==> src/rtl/comnet_pkg.sv <==
// Shared widths, opcode encodings and FSM states for the comnet link master.
package comnet_pkg;

  localparam int ADDR_W   = 16;
  localparam int DATA_W   = 32;
  localparam int CMD_W    = 1 + ADDR_W + DATA_W;
  localparam int BITCNT_W = 6;

  localparam logic OP_WRITE = 1'b1;
  localparam logic OP_READ  = 1'b0;

  typedef enum logic [2:0] {
    IDLE,
    START,
    CMD,
    WAIT_RESP,
    STATUS,
    RDATA,
    STOP,
    DONE
  } state_t;

endpackage

==> src/rtl/comnet_sclk_gen.sv <==
// SCl generator: a bit is CLK_DIV cycles low followed by CLK_DIV cycles high.
// After clear the generator sits at the start of a high phase, so the START
// condition is simply the first high phase with SDa pulled low.
module comnet_sclk_gen #(
  parameter int CLK_DIV = 4
) (
  input  logic clk,
  input  logic rst,
  input  logic en,
  input  logic clr,
  output logic scl,
  output logic fall_tick,
  output logic sample_tick,
  output logic rise_tick
);

  localparam int CNT_W = (CLK_DIV > 1) ? $clog2(CLK_DIV) : 1;
  localparam logic [CNT_W-1:0] CNT_LAST = CNT_W'(CLK_DIV - 1);

  logic [CNT_W-1:0] cnt;
  logic             last;

  assign last = (cnt == CNT_LAST);

  // The last high cycle is both the RDa sample point and the cycle on which
  // the next SDa value is registered, so that SDa moves together with SCl fall.
  assign fall_tick   = en & scl & last;
  assign sample_tick = en & scl & last;
  assign rise_tick   = en & ~scl & last;

  // Half-period counter and SCl phase register.
  always_ff @(posedge clk) begin
    if (rst || clr) begin
      cnt <= '0;
      scl <= 1'b1;
    end else if (en) begin
      if (last) begin
        cnt <= '0;
        scl <= ~scl;
      end else begin
        cnt <= cnt + CNT_W'(1);
      end
    end
  end

endmodule

==> src/rtl/comnet_master.sv <==
// comnet register-link initiator: serialises a read/write request onto
// SDa/SCl, collects the target's response on RDa and reports status.
module comnet_master
  import comnet_pkg::*;
#(
  parameter int CLK_DIV   = 4,
  parameter int RESP_WAIT = 64
) (
  input  logic        clk,
  input  logic        rst,
  input  logic        start,
  input  logic        wr,
  input  logic [15:0] addr,
  input  logic [31:0] wdata,
  output logic        busy,
  output logic        done,
  output logic [31:0] rdata,
  output logic        ack,
  output logic        nack,
  output logic        unknown,
  output logic        timeout,
  output logic        SDa,
  output logic        SCl,
  input  logic        RDa
);

  localparam int WAIT_W = $clog2(RESP_WAIT + 1);
  localparam logic [WAIT_W-1:0]   WAIT_LOAD   = WAIT_W'(RESP_WAIT - 1);
  localparam logic [BITCNT_W-1:0] WR_CMD_LAST = BITCNT_W'(CMD_W - 1);
  localparam logic [BITCNT_W-1:0] RD_CMD_LAST = BITCNT_W'(ADDR_W);
  localparam logic [BITCNT_W-1:0] DATA_LAST   = BITCNT_W'(DATA_W - 1);

  state_t state, state_n;

  logic                gen_en, gen_clr;
  logic                scl_gen, fall_tick, sample_tick, rise_tick;
  logic                rda_p0, rda_p1;
  logic                sda;
  logic                stop_hi;
  logic [BITCNT_W-1:0] bit_cnt;
  logic [WAIT_W-1:0]   wait_cnt;
  logic                op;
  logic [CMD_W-1:0]    cmd_sr;
  logic                ack_bit;
  logic [DATA_W-2:0]   shadow;
  logic                read_ack;

  comnet_sclk_gen #(
    .CLK_DIV(CLK_DIV)
  ) u_sclk (
    .clk        (clk),
    .rst        (rst),
    .en         (gen_en),
    .clr        (gen_clr),
    .scl        (scl_gen),
    .fall_tick  (fall_tick),
    .sample_tick(sample_tick),
    .rise_tick  (rise_tick)
  );

  // During the final STOP phase the generator keeps counting a low phase for
  // timing, but SCl is held high so SDa can rise as the stop condition.
  assign SCl = scl_gen | stop_hi;
  assign SDa = sda;

  assign read_ack = (op == OP_READ) && ack_bit;

  // State register.
  always_ff @(posedge clk) begin
    if (rst) state <= IDLE;
    else     state <= state_n;
  end

  // Next-state decode plus busy/done/generator controls.
  always_comb begin
    state_n = state;
    busy    = (state != IDLE);
    done    = (state == DONE);
    gen_en  = 1'b0;
    gen_clr = 1'b0;
    case (state)
      IDLE: begin
        gen_clr = 1'b1;
        if (start) state_n = START;
      end
      START: begin
        gen_en = 1'b1;
        if (fall_tick) state_n = CMD;
      end
      CMD: begin
        gen_en = 1'b1;
        if (fall_tick && bit_cnt == '0) state_n = WAIT_RESP;
      end
      WAIT_RESP: begin
        gen_en = 1'b1;
        if (sample_tick) begin
          if (rda_p1)              state_n = STATUS;
          else if (wait_cnt == '0) state_n = STOP;
        end
      end
      STATUS: begin
        gen_en = 1'b1;
        if (sample_tick && bit_cnt == '0) state_n = read_ack ? RDATA : STOP;
      end
      RDATA: begin
        gen_en = 1'b1;
        if (sample_tick && bit_cnt == '0) state_n = STOP;
      end
      STOP: begin
        gen_en = 1'b1;
        if (stop_hi && rise_tick) state_n = DONE;
      end
      DONE: begin
        gen_clr = 1'b1;
        state_n = IDLE;
      end
      default: state_n = IDLE;
    endcase
  end

  // Control path: RDa synchroniser, SDa, counters, status flags and rdata.
  always_ff @(posedge clk) begin
    if (rst) begin
      rda_p0   <= 1'b0;
      rda_p1   <= 1'b0;
      sda      <= 1'b1;
      stop_hi  <= 1'b0;
      bit_cnt  <= '0;
      wait_cnt <= '0;
      ack      <= 1'b0;
      nack     <= 1'b0;
      unknown  <= 1'b0;
      timeout  <= 1'b0;
      rdata    <= '0;
    end else begin
      rda_p0 <= RDa;
      rda_p1 <= rda_p0;
      case (state)
        IDLE: begin
          sda     <= 1'b1;
          stop_hi <= 1'b0;
          if (start) begin
            sda     <= 1'b0;
            ack     <= 1'b0;
            nack    <= 1'b0;
            unknown <= 1'b0;
            timeout <= 1'b0;
          end
        end
        START: begin
          if (fall_tick) begin
            sda     <= cmd_sr[CMD_W-1];
            bit_cnt <= (op == OP_WRITE) ? WR_CMD_LAST : RD_CMD_LAST;
          end
        end
        CMD: begin
          if (fall_tick) begin
            if (bit_cnt == '0) begin
              sda      <= 1'b1;
              wait_cnt <= WAIT_LOAD;
            end else begin
              sda     <= cmd_sr[CMD_W-1];
              bit_cnt <= bit_cnt - BITCNT_W'(1);
            end
          end
        end
        WAIT_RESP: begin
          if (sample_tick) begin
            if (rda_p1) begin
              bit_cnt <= BITCNT_W'(1);
            end else if (wait_cnt == '0) begin
              timeout <= 1'b1;
              sda     <= 1'b0;
            end else begin
              wait_cnt <= wait_cnt - WAIT_W'(1);
            end
          end
        end
        STATUS: begin
          if (sample_tick) begin
            if (bit_cnt != '0) begin
              bit_cnt <= bit_cnt - BITCNT_W'(1);
            end else begin
              ack     <= ack_bit;
              nack    <= ~ack_bit;
              unknown <= rda_p1;
              if (read_ack) bit_cnt <= DATA_LAST;
              else          sda     <= 1'b0;
            end
          end
        end
        RDATA: begin
          if (sample_tick) begin
            if (bit_cnt == '0) begin
              rdata <= {shadow, rda_p1};
              sda   <= 1'b0;
            end else begin
              bit_cnt <= bit_cnt - BITCNT_W'(1);
            end
          end
        end
        STOP: begin
          if (fall_tick && !stop_hi) begin
            sda     <= 1'b1;
            stop_hi <= 1'b1;
          end
        end
        DONE: begin
          sda     <= 1'b1;
          stop_hi <= 1'b0;
        end
        default: sda <= 1'b1;
      endcase
    end
  end

  // Data path: request latch, command shifter, first status bit, read shadow.
  always_ff @(posedge clk) begin
    if (state == IDLE && start) begin
      op     <= wr;
      cmd_sr <= {wr, addr, wdata};
    end else if ((state == START || state == CMD) && fall_tick) begin
      cmd_sr <= {cmd_sr[CMD_W-2:0], 1'b0};
    end
    if (state == STATUS && sample_tick && bit_cnt != '0) ack_bit <= rda_p1;
    if (state == RDATA && sample_tick) shadow <= {shadow[DATA_W-3:0], rda_p1};
  end

endmodule
==> config.mk <==
export PLATFORM = ihp-sg13g2
export DESIGN_NAME = comnet_master
export DESIGN_NICKNAME = d
export VERILOG_FILES = /design/src/rtl/comnet_pkg.sv /design/src/rtl/comnet_sclk_gen.sv /design/src/rtl/comnet_master.sv
export SDC_FILE = /design/constraint.sdc
export NUM_CORES = 1
export LEC_CHECK = 0
export ABC_AREA = 1
export BUFFER_PORTS_ARGS = -buffer_cell sg13g2_buf_2
export CAP_MARGIN = 5
export CELL_PAD_IN_SITES_DETAIL_PLACEMENT = 2
export CELL_PAD_IN_SITES_GLOBAL_PLACEMENT = 2
export CORE_ASPECT_RATIO = 1.75
export CORE_MARGIN = 20
export CORE_UTILIZATION = 41
export CTS_CLUSTER_DIAMETER = 80
export DETAILED_ROUTE_END_ITERATION = 8
export PLACE_DENSITY = 0.93
export SLEW_MARGIN = 15
export SYNTH_ARGS = -nofsm -noshare
export SYNTH_HDL_FRONTEND = slang
export SYNTH_HIERARCHICAL = 1
export SYNTH_SLANG_ARGS = --single-unit
==> constraint.sdc <==
create_clock -name clk -period 4.3 [get_ports clk]
set_clock_uncertainty 0.15 [all_clocks]
set_input_delay 0.215 -clock clk [delete_from_list [all_inputs] [get_ports clk]]
set_output_delay 0.215 -clock clk [all_outputs]
set_load 0.1 [all_outputs]
==> flow_results.xml, run 1 <==
<?xml version="1.0" encoding="UTF-8"?>
<metrics>
  <group name="status">
    <metric name="run_status" unit="">finished, violations left</metric>
    <metric name="failing_checks" unit="">negative hold slack, max-fanout violations</metric>
  </group>
  <group name="synth">
    <metric name="synth_area_leaders" unit="">sg13g2_dfrbpq_1, sg13g2_nand2_1, sg13g2_o21ai_1</metric>
    <metric name="synth.cell_area" unit="um^2">12800</metric>
    <metric name="yosys_warnings" unit="">4</metric>
    <metric name="ys_types" unit="">30</metric>
    <metric name="syn_avg_cell_area" unit="um^2">15.9</metric>
    <metric name="syn-instance-count" unit="">802</metric>
    <metric name="synth-seq-cells" unit="">141</metric>
    <metric name="seq_area_frac_synth" unit="%">54.0</metric>
    <metric name="yosys.area.top_type" unit="">sg13g2_dfrbpq_1</metric>
    <metric name="synth_top_cell_area_share" unit="%">54.0</metric>
  </group>
  <group name="route">
    <metric name="detail_route.vias_per_cell" unit="">5.63</metric>
    <metric name="drt-initial-drc-count" unit="">387</metric>
    <metric name="drt-pass1-iter-count" unit="">4</metric>
    <metric name="drt.antenna.violating_nets" unit="">0</metric>
    <metric name="drc_errors" unit="">0</metric>
    <metric name="metal4RoutedLength" unit="um">925</metric>
    <metric name="vias" unit="">6503</metric>
    <metric name="metal3_wirelength" unit="um">11800</metric>
    <metric name="wl_final" unit="um">33600</metric>
    <metric name="post_drt_wl_per_cell" unit="um">29.1</metric>
    <metric name="detail_route.wirelength.metal2" unit="um">20900</metric>
  </group>
  <group name="global_routing">
    <metric name="global_route_wire_length_before_repair" unit="um">51800</metric>
    <metric name="vias_in_the_first_global_route" unit="">6893</metric>
    <metric name="grtUsageTotal" unit="%">9.81</metric>
    <metric name="grt_max_degree" unit="">17</metric>
    <metric name="grt.overflow.total" unit="">0</metric>
    <metric name="number_of_antenna_violations_at_the_first_check_in_global_routing" unit="">0</metric>
  </group>
  <group name="sta">
    <metric name="min_period_over_period" unit="%">65.3</metric>
    <metric name="rsz_0062_raised_after_global_routing" unit="">no</metric>
    <metric name="report.final.slew_viol_count" unit="">0</metric>
    <metric name="final_critical_path_setup_slack" unit="ns">1.49</metric>
    <metric name="setup_tns" unit="ns">0</metric>
    <metric name="hold-worst-slack" unit="ns">-0.00439</metric>
    <metric name="min_period" unit="ns">2.81</metric>
    <metric name="max_fanout_violation_count" unit="">1</metric>
    <metric name="fmax" unit="GHz">0.356</metric>
    <metric name="total_setup_violations_reported_at_the_end_of_the_flow" unit="">0</metric>
    <metric name="tightestPinTransition" unit="ns">0.462</metric>
    <metric name="timing.max_slew.rel_slack" unit="%">81.6</metric>
    <metric name="final-hold-violation-count" unit="">1</metric>
  </group>
  <group name="setup_path">
    <metric name="arrival" unit="ns">2.91</metric>
    <metric name="crit_path_start_kind" unit="">register</metric>
    <metric name="worst-endpoint-required" unit="ns">4.40</metric>
    <metric name="regToRegEndpoint" unit="">rdata[2]</metric>
    <metric name="regToRegSetupSlack" unit="ns">1.49</metric>
    <metric name="setup.worst_path.class" unit="">reg -&gt; reg</metric>
    <metric name="reg2reg_from" unit="">state[2]</metric>
    <metric name="ff2ff_path_depth" unit="">15</metric>
    <metric name="critPathCaptureType" unit="">register</metric>
    <metric name="cp_max_fo" unit="">8</metric>
  </group>
  <group name="place">
    <metric name="detailed_place_hpwl" unit="um">19800</metric>
    <metric name="place.gp.congestion" unit="">0.522</metric>
    <metric name="dp_slack" unit="ns">1.70</metric>
    <metric name="numPortBuffers" unit="">92</metric>
    <metric name="placed_cell_area" unit="um^2">14300</metric>
  </group>
  <group name="clock_network">
    <metric name="cts_hold_buf" unit="">50</metric>
    <metric name="clk-insertion-delay-late" unit="ns">0.38</metric>
    <metric name="cts.htree.levels" unit="">5</metric>
    <metric name="cts_buffers" unit="">49</metric>
    <metric name="worst_setup_hold_path_clk_slew" unit="ns">0.03</metric>
    <metric name="postCtsResizedCells" unit="">0</metric>
    <metric name="clock_tree.buffer_depth" unit="">3</metric>
    <metric name="root_buffer" unit="">sg13g2_buf_8</metric>
    <metric name="tritoncts" unit="">built</metric>
    <metric name="post_cts_setup_repair_buffer_count" unit="">0</metric>
    <metric name="cts.sinks" unit="">141</metric>
  </group>
  <group name="hold_path">
    <metric name="worst_hold_path.num_cells" unit="">5</metric>
    <metric name="hold_start" unit="">wdata[21]</metric>
    <metric name="min_to" unit="">cmd_sr[21]</metric>
    <metric name="hold_path.class" unit="">in -&gt; reg</metric>
  </group>
  <group name="final_layout">
    <metric name="diodes" unit="">0</metric>
    <metric name="final_common_cell" unit="">sg13g2_nand2_1</metric>
    <metric name="most-common-layout-cells" unit="">sg13g2_nand2_1, sg13g2_dfrbpq_1, sg13g2_tiehi, sg13g2_o21ai_1, sg13g2_inv_1</metric>
    <metric name="area_growth" unit="%">30.7</metric>
    <metric name="nets_final" unit="">1198</metric>
    <metric name="final_area" unit="um^2">16700</metric>
    <metric name="n_fill_cell" unit="">1927</metric>
    <metric name="drive_gt1_share" unit="%">14.9</metric>
  </group>
  <group name="floorplan">
    <metric name="tapCellCount" unit="">0</metric>
    <metric name="die-height" unit="um">274</metric>
    <metric name="coreArea" unit="um^2">30700</metric>
    <metric name="pin_count" unit="">93</metric>
    <metric name="row_count" unit="">61</metric>
    <metric name="floorplan.die_area" unit="um^2">47500</metric>
    <metric name="die_width" unit="um">173</metric>
    <metric name="start_util" unit="%">41.7</metric>
  </group>
  <group name="flow_run">
    <metric name="max_cap_viol_count" unit="">0</metric>
  </group>
  <group name="power_and_ir_drop">
    <metric name="total_leakage_power" unit="uW">0.953</metric>
    <metric name="power_density" unit="nW/um^2">294</metric>
    <metric name="power.ir.vdd_worst" unit="mV">5.12</metric>
  </group>
</metrics>
sequential cells by signal (all words and copies together), names as in the netlist, 2 cells and up:
signal	count
wait_cnt	7
rdata	32
bit_cnt	6
shadow	31
cmd_sr	49
state	3
u_sclk/cnt	2
stage by stage:
step | cells | utilization, % | power (uW)
2_1_floorplan | 941 | - | 3020
3_3_place_gp | 1044 | 46.7 | 3140
3_5_place_dp | 1044 | 46.7 | 3180
4_1_cts | 1156 | 54.5 | 4850
5_1_grt | 1156 | 54.5 | 5140
6_report | 1156 | 54.5 | 4920
routing by layer:
layer   track usage (%)  up-vias  part of all wire, %
Metal1                -     3256                    -
Metal2             30.0     3109                   62
Metal3             11.7      138                   35
Metal4           0.0292        0                  2.7
Metal5                0        -                    0
cell type report:
| type | instances | area (um^2) | area share [%] |
|---|---|---|---|
| clock buffers | 49 | 1500 | 9.00 |
| clock inverters | 13 | 70.8 | 0.423 |
| inverters | 95 | 559 | 3.34 |
| multi-input cells | 518 | 4580 | 27.4 |
| flip-flops and latches | 141 | 6910 | 41.3 |
| tie cells | 141 | 1020 | 6.12 |
| repair buffers | 199 | 2060 | 12.4 |
worst max path at each step:
stage	endpoint	start	depth (start not counted)
after floorplan	rdata[26]	state[2]	15
after global routing	rdata[2]	state[2]	15
after detailed placement	rdata[2]	state[2]	15
after CTS	rdata[2]	state[2]	15
final	rdata[2]	state[2]	15
after global placement	rdata[2]	state[2]	15
power by group:
part | internal, uW | total (uW) | switching (uW)
clock network | 1110 | 1620 | 509
logic | 337 | 1070 | 734
registers | 2130 | 2230 | 98.0
cell families (layout without fill, tap and decap cells):
| group | count (synthesis) | count (layout) | share of synthesized area [%] |
|---|---|---|---|
| simple gates | 304 | 304 | 19.0 |
| compound gates | 192 | 192 | 13.8 |
| flops | 141 | 141 | 54.0 |
| xor+xnor | 2 | 2 | 0.227 |
| mux | 20 | 20 | 2.84 |
| other cells | 2 | 141 | 0.114 |
| buf+inv | 141 | 356 | 9.99 |
synthesized netlist by cell type, drive strengths merged:
library cell / number
nand4: 1
mux2: 20
inv: 95
nand2: 195
nand3: 24
tiehi: 2
nor3: 14
buf: 46
a21oi: 63
xnor2: 1
and3: 1
a21o: 2
o21ai: 127
dfrbpq: 141
xor2: 1
nor4: 2
nand2b: 6
nor2: 45
nor2b: 16
worst max-delay path, stage by stage, from the launching register on:
cell             delay (ns)
sg13g2_dfrbpq_1        0.30
sg13g2_nand2_1         0.14
sg13g2_nor2_1          0.10
sg13g2_a21oi_1         0.22
sg13g2_nand3_1         0.17
sg13g2_nor2_1          0.11
sg13g2_buf_1           0.19
sg13g2_inv_1           0.12
sg13g2_nor2_2          0.18
sg13g2_nand2_2         0.15
sg13g2_buf_1           0.21
sg13g2_buf_1           0.18
sg13g2_buf_1           0.16
sg13g2_buf_1           0.15
sg13g2_o21ai_1         0.11
sg13g2_a21oi_1         0.05
Power figures use the tool's default switching activity.
==> inputs of run 2 (changes only) <==
--- a/config.mk
+++ b/config.mk
@@ -5,17 +5,17 @@
 export SDC_FILE = /design/constraint.sdc
 export NUM_CORES = 1
 export LEC_CHECK = 0
-export ABC_AREA = 1
+export ABC_AREA = 0
 export BUFFER_PORTS_ARGS = -buffer_cell sg13g2_buf_2
 export CAP_MARGIN = 5
 export CELL_PAD_IN_SITES_DETAIL_PLACEMENT = 2
 export CELL_PAD_IN_SITES_GLOBAL_PLACEMENT = 2
 export CORE_ASPECT_RATIO = 1.75
 export CORE_MARGIN = 20
-export CORE_UTILIZATION = 41
+export CORE_UTILIZATION = 35
 export CTS_CLUSTER_DIAMETER = 80
 export DETAILED_ROUTE_END_ITERATION = 8
-export PLACE_DENSITY = 0.93
+export PLACE_DENSITY = 0.83
 export SLEW_MARGIN = 15
 export SYNTH_ARGS = -nofsm -noshare
 export SYNTH_HDL_FRONTEND = slang
==> constraint.sdc (replaced) <==
create_clock -name clk -period 2.4 [get_ports clk]
set_clock_uncertainty 0.15 [all_clocks]
set_input_delay 0.12 -clock clk [delete_from_list [all_inputs] [get_ports clk]]
set_output_delay 0.12 -clock clk [all_outputs]
set_load 0.1 [all_outputs]
==> run 2 against run 1 <==
Compared with the run above:
- the flow finishes with violations (max-fanout violations)
- total power grew 72%
- global-route usage shrank 1.7 points
- clock power increased by 79%
- critical path depth is 3 lower
- design area hardly changed
- combinational power up 48%
- non-clock buffer count is 27 higher
- setup slack worse by 1.3 ns
- synthesized area is 4.0% lower
- critical path type unchanged
- synthesized cell count fell by 11%
==> flow_results.xml, run 2 <==
<?xml version="1.0" encoding="UTF-8"?>
<metrics>
  <group name="sta">
    <metric name="min_period_over_period" unit="%">92.7</metric>
    <metric name="rsz_0062_raised_after_global_routing" unit="">no</metric>
    <metric name="timing.max_slew.rel_slack" unit="%">88.6</metric>
    <metric name="fmax" unit="GHz">0.450</metric>
    <metric name="setup_tns" unit="ns">0</metric>
    <metric name="report.final.slew_viol_count" unit="">0</metric>
    <metric name="total_setup_violations_reported_at_the_end_of_the_flow" unit="">0</metric>
    <metric name="min_period" unit="ns">2.22</metric>
    <metric name="tightestPinTransition" unit="ns">0.287</metric>
    <metric name="max_fanout_violation_count" unit="">1</metric>
    <metric name="final_critical_path_setup_slack" unit="ns">0.176</metric>
    <metric name="final-hold-violation-count" unit="">0</metric>
  </group>
  <group name="global_routing">
    <metric name="grtUsageTotal" unit="%">8.08</metric>
    <metric name="grt_max_degree" unit="">17</metric>
    <metric name="grt.overflow.total" unit="">0</metric>
    <metric name="number_of_antenna_violations_at_the_first_check_in_global_routing" unit="">0</metric>
    <metric name="vias_in_the_first_global_route" unit="">6522</metric>
    <metric name="global_route_wire_length_before_repair" unit="um">47800</metric>
  </group>
  <group name="clock_network">
    <metric name="cts.sinks" unit="">141</metric>
    <metric name="tritoncts" unit="">built</metric>
    <metric name="cts_buffers" unit="">49</metric>
    <metric name="cts.htree.levels" unit="">5</metric>
    <metric name="worst_setup_hold_path_clk_slew" unit="ns">0.03</metric>
    <metric name="clock_tree.buffer_depth" unit="">3</metric>
    <metric name="root_buffer" unit="">sg13g2_buf_8</metric>
    <metric name="clk-insertion-delay-late" unit="ns">0.37</metric>
  </group>
  <group name="place">
    <metric name="dp_slack" unit="ns">0.00311</metric>
    <metric name="numPortBuffers" unit="">92</metric>
    <metric name="detailed_place_hpwl" unit="um">19500</metric>
    <metric name="placed_cell_area" unit="um^2">14200</metric>
    <metric name="place.gp.congestion" unit="">0.522</metric>
  </group>
  <group name="final_layout">
    <metric name="largest_register_ff_count" unit="">49</metric>
    <metric name="most-common-layout-cells" unit="">sg13g2_a21oi_1, sg13g2_dfrbpq_1, sg13g2_tiehi, sg13g2_buf_2, sg13g2_nand2_1</metric>
    <metric name="largest-register" unit="">cmd_sr</metric>
    <metric name="final_area" unit="um^2">16700</metric>
    <metric name="area_growth" unit="%">36.1</metric>
    <metric name="nets_final" unit="">1130</metric>
    <metric name="final_common_cell" unit="">sg13g2_a21oi_1</metric>
    <metric name="largestRegisters" unit="">cmd_sr: 49 flops, rdata: 32 flops, shadow: 31 flops</metric>
    <metric name="drive_gt1_share" unit="%">15.5</metric>
    <metric name="diodes" unit="">0</metric>
  </group>
  <group name="route">
    <metric name="drt-initial-drc-count" unit="">274</metric>
    <metric name="vias" unit="">5940</metric>
    <metric name="detail_route.vias_per_cell" unit="">5.46</metric>
    <metric name="post_drt_wl_per_cell" unit="um">28.3</metric>
    <metric name="wl_final" unit="um">30800</metric>
    <metric name="drc_errors" unit="">0</metric>
    <metric name="drt-pass1-iter-count" unit="">4</metric>
    <metric name="drt.antenna.violating_nets" unit="">0</metric>
  </group>
  <group name="synth">
    <metric name="synthMostInstantiatedCell" unit="">sg13g2_a21oi_1</metric>
    <metric name="synth_top_cell_area_share" unit="%">56.3</metric>
    <metric name="syn-instance-count" unit="">715</metric>
    <metric name="yosys.area.top_type" unit="">sg13g2_dfrbpq_1</metric>
    <metric name="synth_area_leaders" unit="">sg13g2_dfrbpq_1, sg13g2_a21oi_1, sg13g2_nand2_1</metric>
    <metric name="synth.cell_area" unit="um^2">12300</metric>
    <metric name="ys_types" unit="">33</metric>
    <metric name="yosys_warnings" unit="">4</metric>
    <metric name="ys_top_cells_by_count" unit="">sg13g2_a21oi_1, sg13g2_dfrbpq_1, sg13g2_nand2_1</metric>
    <metric name="synth-main-ff-cell" unit="">sg13g2_dfrbpq_1</metric>
    <metric name="seq_area_frac_synth" unit="%">56.3</metric>
    <metric name="syn_avg_cell_area" unit="um^2">17.2</metric>
    <metric name="synth-seq-cells" unit="">141</metric>
  </group>
  <group name="power_and_ir_drop">
    <metric name="power.ir.vdd_worst" unit="mV">5.01</metric>
    <metric name="power_density" unit="nW/um^2">508</metric>
    <metric name="total_leakage_power" unit="uW">1.18</metric>
  </group>
  <group name="setup_path">
    <metric name="crit_path_start_kind" unit="">register</metric>
    <metric name="cp_max_fo" unit="">8</metric>
    <metric name="setup.worst_path.class" unit="">reg -&gt; reg</metric>
    <metric name="worst-endpoint-required" unit="ns">2.48</metric>
    <metric name="critPathCaptureType" unit="">register</metric>
    <metric name="arrival" unit="ns">2.31</metric>
  </group>
  <group name="status">
    <metric name="failing_checks" unit="">max-fanout violations</metric>
    <metric name="run_status" unit="">finished, violations left</metric>
  </group>
  <group name="flow_run">
    <metric name="max_cap_viol_count" unit="">0</metric>
  </group>
  <group name="floorplan">
    <metric name="die-height" unit="um">288</metric>
    <metric name="floorplan.die_area" unit="um^2">52200</metric>
    <metric name="pin_count" unit="">93</metric>
    <metric name="die_width" unit="um">182</metric>
    <metric name="start_util" unit="%">36.0</metric>
    <metric name="row_count" unit="">64</metric>
    <metric name="coreArea" unit="um^2">34100</metric>
    <metric name="tapCellCount" unit="">0</metric>
  </group>
  <group name="hold_path">
    <metric name="hold_path.class" unit="">reg -&gt; reg</metric>
  </group>
</metrics>
## run 2: cell types whose count changed after synthesis, sizes merged, moves of 5 or more
| cell | previous run | this run |
|---|---|---|
| buf | 46 | 54 |
| mux2 | 20 | 33 |
| a21oi | 63 | 147 |
| o21ai | 127 | 20 |
| inv | 95 | 11 |
| nor2 | 45 | 72 |
| nand3 | 24 | 11 |
| or2 | 0 | 5 |
| nand2 | 195 | 87 |
| a22oi | 0 | 5 |
| and2 | 0 | 55 |
## run 2: per-layer routing
metal / global-route usage (%) / part of all wire (%) / routed length [um] / vias to the layer above
Metal5: 0 / 0 / 0 / -
Metal4: 0.243 / 1.5 / 469 / 0
Metal3: 10.4 / 37 / 11300 / 52
Metal2: 23.4 / 62 / 19000 / 2753
Metal1: - / - / - / 3135
## run 2: logic make-up (layout without fill, tap and decap cells)
| family | count (synthesis) | after routing | share of synthesized area (%) |
|---|---|---|---|
| buffers and inverters | 65 | 299 | 4.67 |
| XOR/XNOR | 4 | 4 | 0.473 |
| multiplexers | 33 | 33 | 4.88 |
| flip-flops | 141 | 141 | 56.3 |
| AND/OR/NAND/NOR | 290 | 290 | 19.8 |
| other | 2 | 141 | 0.118 |
| AO/OA/AOI/OAI | 180 | 180 | 13.8 |
## run 2: path summary, 6_finish.rpt
kind                  from  slack, ns   endpoint  depth (start not counted)
hold / removal      rda_p0       0.11     rda_p1                          1
setup / recovery  state[2]       0.18  rdata[20]                         12
hold reg to reg     rda_p0       0.11     rda_p1                          1
setup reg to reg  state[2]       0.18  rdata[20]                         12
## run 2: area by class of cell
type	instances	area, um^2
clock buffers	49	1500
clock inverters	13	70.8
repair buffers	226	2330
flip-flops and latches	141	6910
multi-input cells	507	4820
fillers	2142	17400
inverters	11	59.9
tie cells	141	1020
## run 2: critical path, cell delays in order, from the launching register on
cell             delay [ns]
sg13g2_dfrbpq_1        0.26
sg13g2_nor3_1          0.11
sg13g2_inv_1           0.07
sg13g2_nand2b_1        0.12
sg13g2_inv_1           0.10
sg13g2_nand3_1         0.16
sg13g2_nor2_2          0.16
sg13g2_inv_1           0.11
sg13g2_nor3_2          0.15
sg13g2_and2_2          0.21
sg13g2_buf_1           0.20
sg13g2_nand2_1         0.16
sg13g2_a21oi_1         0.11
## run 2: power breakdown
group          internal (uW)  switching, uW  total, uW
registers               3810            206       4010
clock network           1990            908       2900
logic                    597            980       1580
total                   6390           2090       8490
## run 2: timing repair
item | 4_1_cts | 5_1_grt
pin swaps | 0 | 1
endpoints found under the setup margin | 7 | 46
gates resized for setup | 1 | 7
setup buffers | 0 | 5
hold buffers | 52 | 0
hold endpoints to repair | 57 | 0
## run 2: metrics by stage
stage	hold WS (ns)	utilization [%]	total power [uW]	instances
after CTS	0.117	48.7	8420	1083
after detailed placement	0.111	41.6	5450	969
final	0.108	48.9	8490	1088
after global placement	0.110	41.6	5380	969
after global routing	0.130	48.9	8860	1088
after floorplan	0.0287	-	5070	854
==> inputs of run 3 (changes only) <==
--- a/config.mk
+++ b/config.mk
@@ -6,16 +6,16 @@
 export NUM_CORES = 1
 export LEC_CHECK = 0
 export ABC_AREA = 0
-export BUFFER_PORTS_ARGS = -buffer_cell sg13g2_buf_2
 export CAP_MARGIN = 5
 export CELL_PAD_IN_SITES_DETAIL_PLACEMENT = 2
 export CELL_PAD_IN_SITES_GLOBAL_PLACEMENT = 2
 export CORE_ASPECT_RATIO = 1.75
 export CORE_MARGIN = 20
-export CORE_UTILIZATION = 35
+export CORE_UTILIZATION = 38
 export CTS_CLUSTER_DIAMETER = 80
 export DETAILED_ROUTE_END_ITERATION = 8
-export PLACE_DENSITY = 0.83
+export DONT_BUFFER_PORTS = 1
+export PLACE_DENSITY = 0.84
 export SLEW_MARGIN = 15
 export SYNTH_ARGS = -nofsm -noshare
 export SYNTH_HDL_FRONTEND = slang
==> run 3 against run 2 <==
Compared with the run above:
- register-to-register slack about the same
- critical path depth up 1
- the run still ends with max-fanout violations unresolved
- first-iteration DRC count fell by 11%
- core utilization up 1.1 points
- non-clock buffer count is 95 lower
- fmax rose by 0.28%
- critical path type unchanged
- design area shrank 5.0%
- via count shrank 1.2%
- hold slack lost 0.0045 ns
- die area fell by 6.5%
- total power is essentially flat
- sequential power up 1%
- largest cell class unchanged
==> flow_results.xml, run 3 (same netlist as run 2, synthesis figures left out) <==
<?xml version="1.0" encoding="UTF-8"?>
<metrics>
  <group name="floorplan">
    <metric name="start_util" unit="%">38.7</metric>
    <metric name="die_width" unit="um">176</metric>
    <metric name="floorplan.die_area" unit="um^2">48900</metric>
    <metric name="coreArea" unit="um^2">31700</metric>
    <metric name="row_count" unit="">62</metric>
    <metric name="die-height" unit="um">278</metric>
    <metric name="tapCellCount" unit="">0</metric>
    <metric name="pin_count" unit="">93</metric>
  </group>
  <group name="setup_path">
    <metric name="crit_path_start_kind" unit="">register</metric>
    <metric name="critPathCaptureType" unit="">register</metric>
    <metric name="setup.worst_path.class" unit="">reg -&gt; reg</metric>
    <metric name="cp_cell_sequence" unit="">nor3_1, inv_1, nand2b_1, inv_2, nand3_1, nor2_2, buf_2, mux2_1, nor2_1, or3_1, nor4_1, nand2b_1, nand3_1</metric>
    <metric name="worst_path_max_delay_cell" unit="">sg13g2_dfrbpq_1</metric>
    <metric name="worst-endpoint-required" unit="ns">2.49</metric>
    <metric name="cp_max_fo" unit="">8</metric>
    <metric name="arrival" unit="ns">2.30</metric>
    <metric name="critical-path-max-stage-delay" unit="ns">0.25</metric>
  </group>
  <group name="sta">
    <metric name="max_fanout_violation_count" unit="">1</metric>
    <metric name="min_period" unit="ns">2.22</metric>
    <metric name="rsz_0062_raised_after_global_routing" unit="">no</metric>
    <metric name="fmax" unit="GHz">0.451</metric>
    <metric name="timing.max_slew.rel_slack" unit="%">81.7</metric>
    <metric name="final-hold-violation-count" unit="">0</metric>
    <metric name="min_period_over_period" unit="%">92.4</metric>
    <metric name="tightestPinTransition" unit="ns">0.458</metric>
    <metric name="total_setup_violations_reported_at_the_end_of_the_flow" unit="">0</metric>
    <metric name="setup_tns" unit="ns">0</metric>
    <metric name="hold-worst-slack" unit="ns">0.103</metric>
    <metric name="report.final.slew_viol_count" unit="">0</metric>
  </group>
  <group name="clock_network">
    <metric name="cts.sinks" unit="">141</metric>
    <metric name="cts.htree.levels" unit="">5</metric>
    <metric name="clock_tree.buffer_depth" unit="">3</metric>
    <metric name="root_buffer" unit="">sg13g2_buf_8</metric>
    <metric name="cts_buffers" unit="">49</metric>
    <metric name="tritoncts" unit="">built</metric>
    <metric name="worst_setup_hold_path_clk_slew" unit="ns">0.03</metric>
    <metric name="clk-insertion-delay-late" unit="ns">0.38</metric>
  </group>
  <group name="place">
    <metric name="detailed_place_hpwl" unit="um">19300</metric>
    <metric name="place.gp.congestion" unit="">0.519</metric>
    <metric name="placed_cell_area" unit="um^2">13300</metric>
    <metric name="numPortBuffers" unit="">0</metric>
    <metric name="place_inst" unit="">866</metric>
  </group>
  <group name="flow_run">
    <metric name="max_cap_viol_count" unit="">0</metric>
  </group>
  <group name="power_and_ir_drop">
    <metric name="power.ir.vdd_worst" unit="mV">11.2</metric>
    <metric name="total_leakage_power" unit="uW">1.08</metric>
    <metric name="power_density" unit="nW/um^2">535</metric>
    <metric name="report.power.total" unit="uW">8480</metric>
  </group>
  <group name="global_routing">
    <metric name="global_route_wire_length_before_repair" unit="um">47300</metric>
    <metric name="grt_max_degree" unit="">56</metric>
    <metric name="grtUsageTotal" unit="%">8.58</metric>
    <metric name="vias_in_the_first_global_route" unit="">6340</metric>
    <metric name="grt.overflow.total" unit="">0</metric>
    <metric name="number_of_antenna_violations_at_the_first_check_in_global_routing" unit="">0</metric>
  </group>
  <group name="final_layout">
    <metric name="final-instance-count-excl-fill" unit="">993</metric>
    <metric name="nets_final" unit="">1035</metric>
    <metric name="most-common-layout-cells" unit="">sg13g2_a21oi_1, sg13g2_dfrbpq_1, sg13g2_tiehi, sg13g2_nand2_1, sg13g2_nor2_1</metric>
    <metric name="final_common_cell" unit="">sg13g2_a21oi_1</metric>
    <metric name="diodes" unit="">0</metric>
    <metric name="largest-register" unit="">cmd_sr</metric>
    <metric name="drive_gt1_share" unit="%">7.55</metric>
    <metric name="largest_register_ff_count" unit="">49</metric>
    <metric name="area_growth" unit="%">29.2</metric>
    <metric name="n_fill_cell" unit="">1963</metric>
    <metric name="final_area" unit="um^2">15900</metric>
    <metric name="largestRegisters" unit="">cmd_sr: 49 flops, rdata: 32 flops, shadow: 31 flops</metric>
  </group>
  <group name="route">
    <metric name="wl_final" unit="um">31200</metric>
    <metric name="post_drt_wl_per_cell" unit="um">31.4</metric>
    <metric name="detail_route.vias_per_cell" unit="">5.91</metric>
    <metric name="drt.antenna.violating_nets" unit="">0</metric>
    <metric name="drc_errors" unit="">0</metric>
    <metric name="drt-initial-drc-count" unit="">244</metric>
    <metric name="drt-pass1-iter-count" unit="">4</metric>
    <metric name="vias" unit="">5870</metric>
  </group>
  <group name="status">
    <metric name="failing_checks" unit="">max-fanout violations</metric>
    <metric name="run_status" unit="">finished, violations left</metric>
  </group>
  <group name="hold_path">
    <metric name="hold_path.class" unit="">in -&gt; reg</metric>
  </group>
</metrics>
==> run 3: area by class of cell <==
| type | count | area (um^2) | share of cell area [%] |
|---|---|---|---|
| flip-flops and latches | 141 | 6910 | 43.5 |
| multi-input cells | 507 | 4810 | 30.3 |
| clock buffers | 49 | 1500 | 9.48 |
| repair buffers | 131 | 1490 | 9.40 |
| tie cells | 141 | 1020 | 6.45 |
| clock inverters | 13 | 70.8 | 0.446 |
| inverters | 11 | 61.7 | 0.389 |
==> run 3: path summary, 6_finish.rpt <==
kind              startpoint  endpoint  slack [ns]  cells past startpoint
setup reg to reg    state[0]       SDa        0.18                     13
hold / removal         start  state[1]        0.10                      5
hold reg to reg       rda_p0    rda_p1        0.14                      1
setup / recovery    state[0]       SDa        0.18                     13
==> run 3: worst max-delay path: cells and delay by family, from the launching register on <==
kind | cells | cell delay [ns]
buf+inv | 3 | 0.33
simple gates | 9 | 1.23
flops | 1 | 0.25
mux | 1 | 0.13
==> run 3: stage by stage <==
stage / setup slack, ns / utilization (%)
2_1_floorplan: 0.0210 / -
3_3_place_gp: 0.249 / 41.9
3_5_place_dp: 0.0470 / 41.9
4_1_cts: 0.00808 / 49.6
5_1_grt: 0.00747 / 50.0
6_report: 0.182 / 50.0
==> run 3: where the power goes <==
group,switching (uW),total [uW],internal (uW)
sequential,256,4060,3810
clock,910,2900,1990
combinational,961,1520,557
total,2130,8480,6350
==> run 3: what timing repair did <==
action | in CTS | in global routing
endpoints found under the setup margin | 4 | 70
gates resized for setup | 1 | 9
setup buffers | 0 | 1
gates cloned | 0 | 0
pin swaps | 0 | 2
hold buffers | 53 | 1
endpoints found under the hold margin | 109 | 1
==> run 3: metal layers <==
layer,vias to the layer above,GRT usage [%],share of wire (%),routed length [um]
Metal5,-,0,0.019,6
Metal4,2,0.222,2.4,743
Metal3,99,10.6,36,11400
Metal2,2825,25.3,61,19100
Metal1,2944,-,-,-
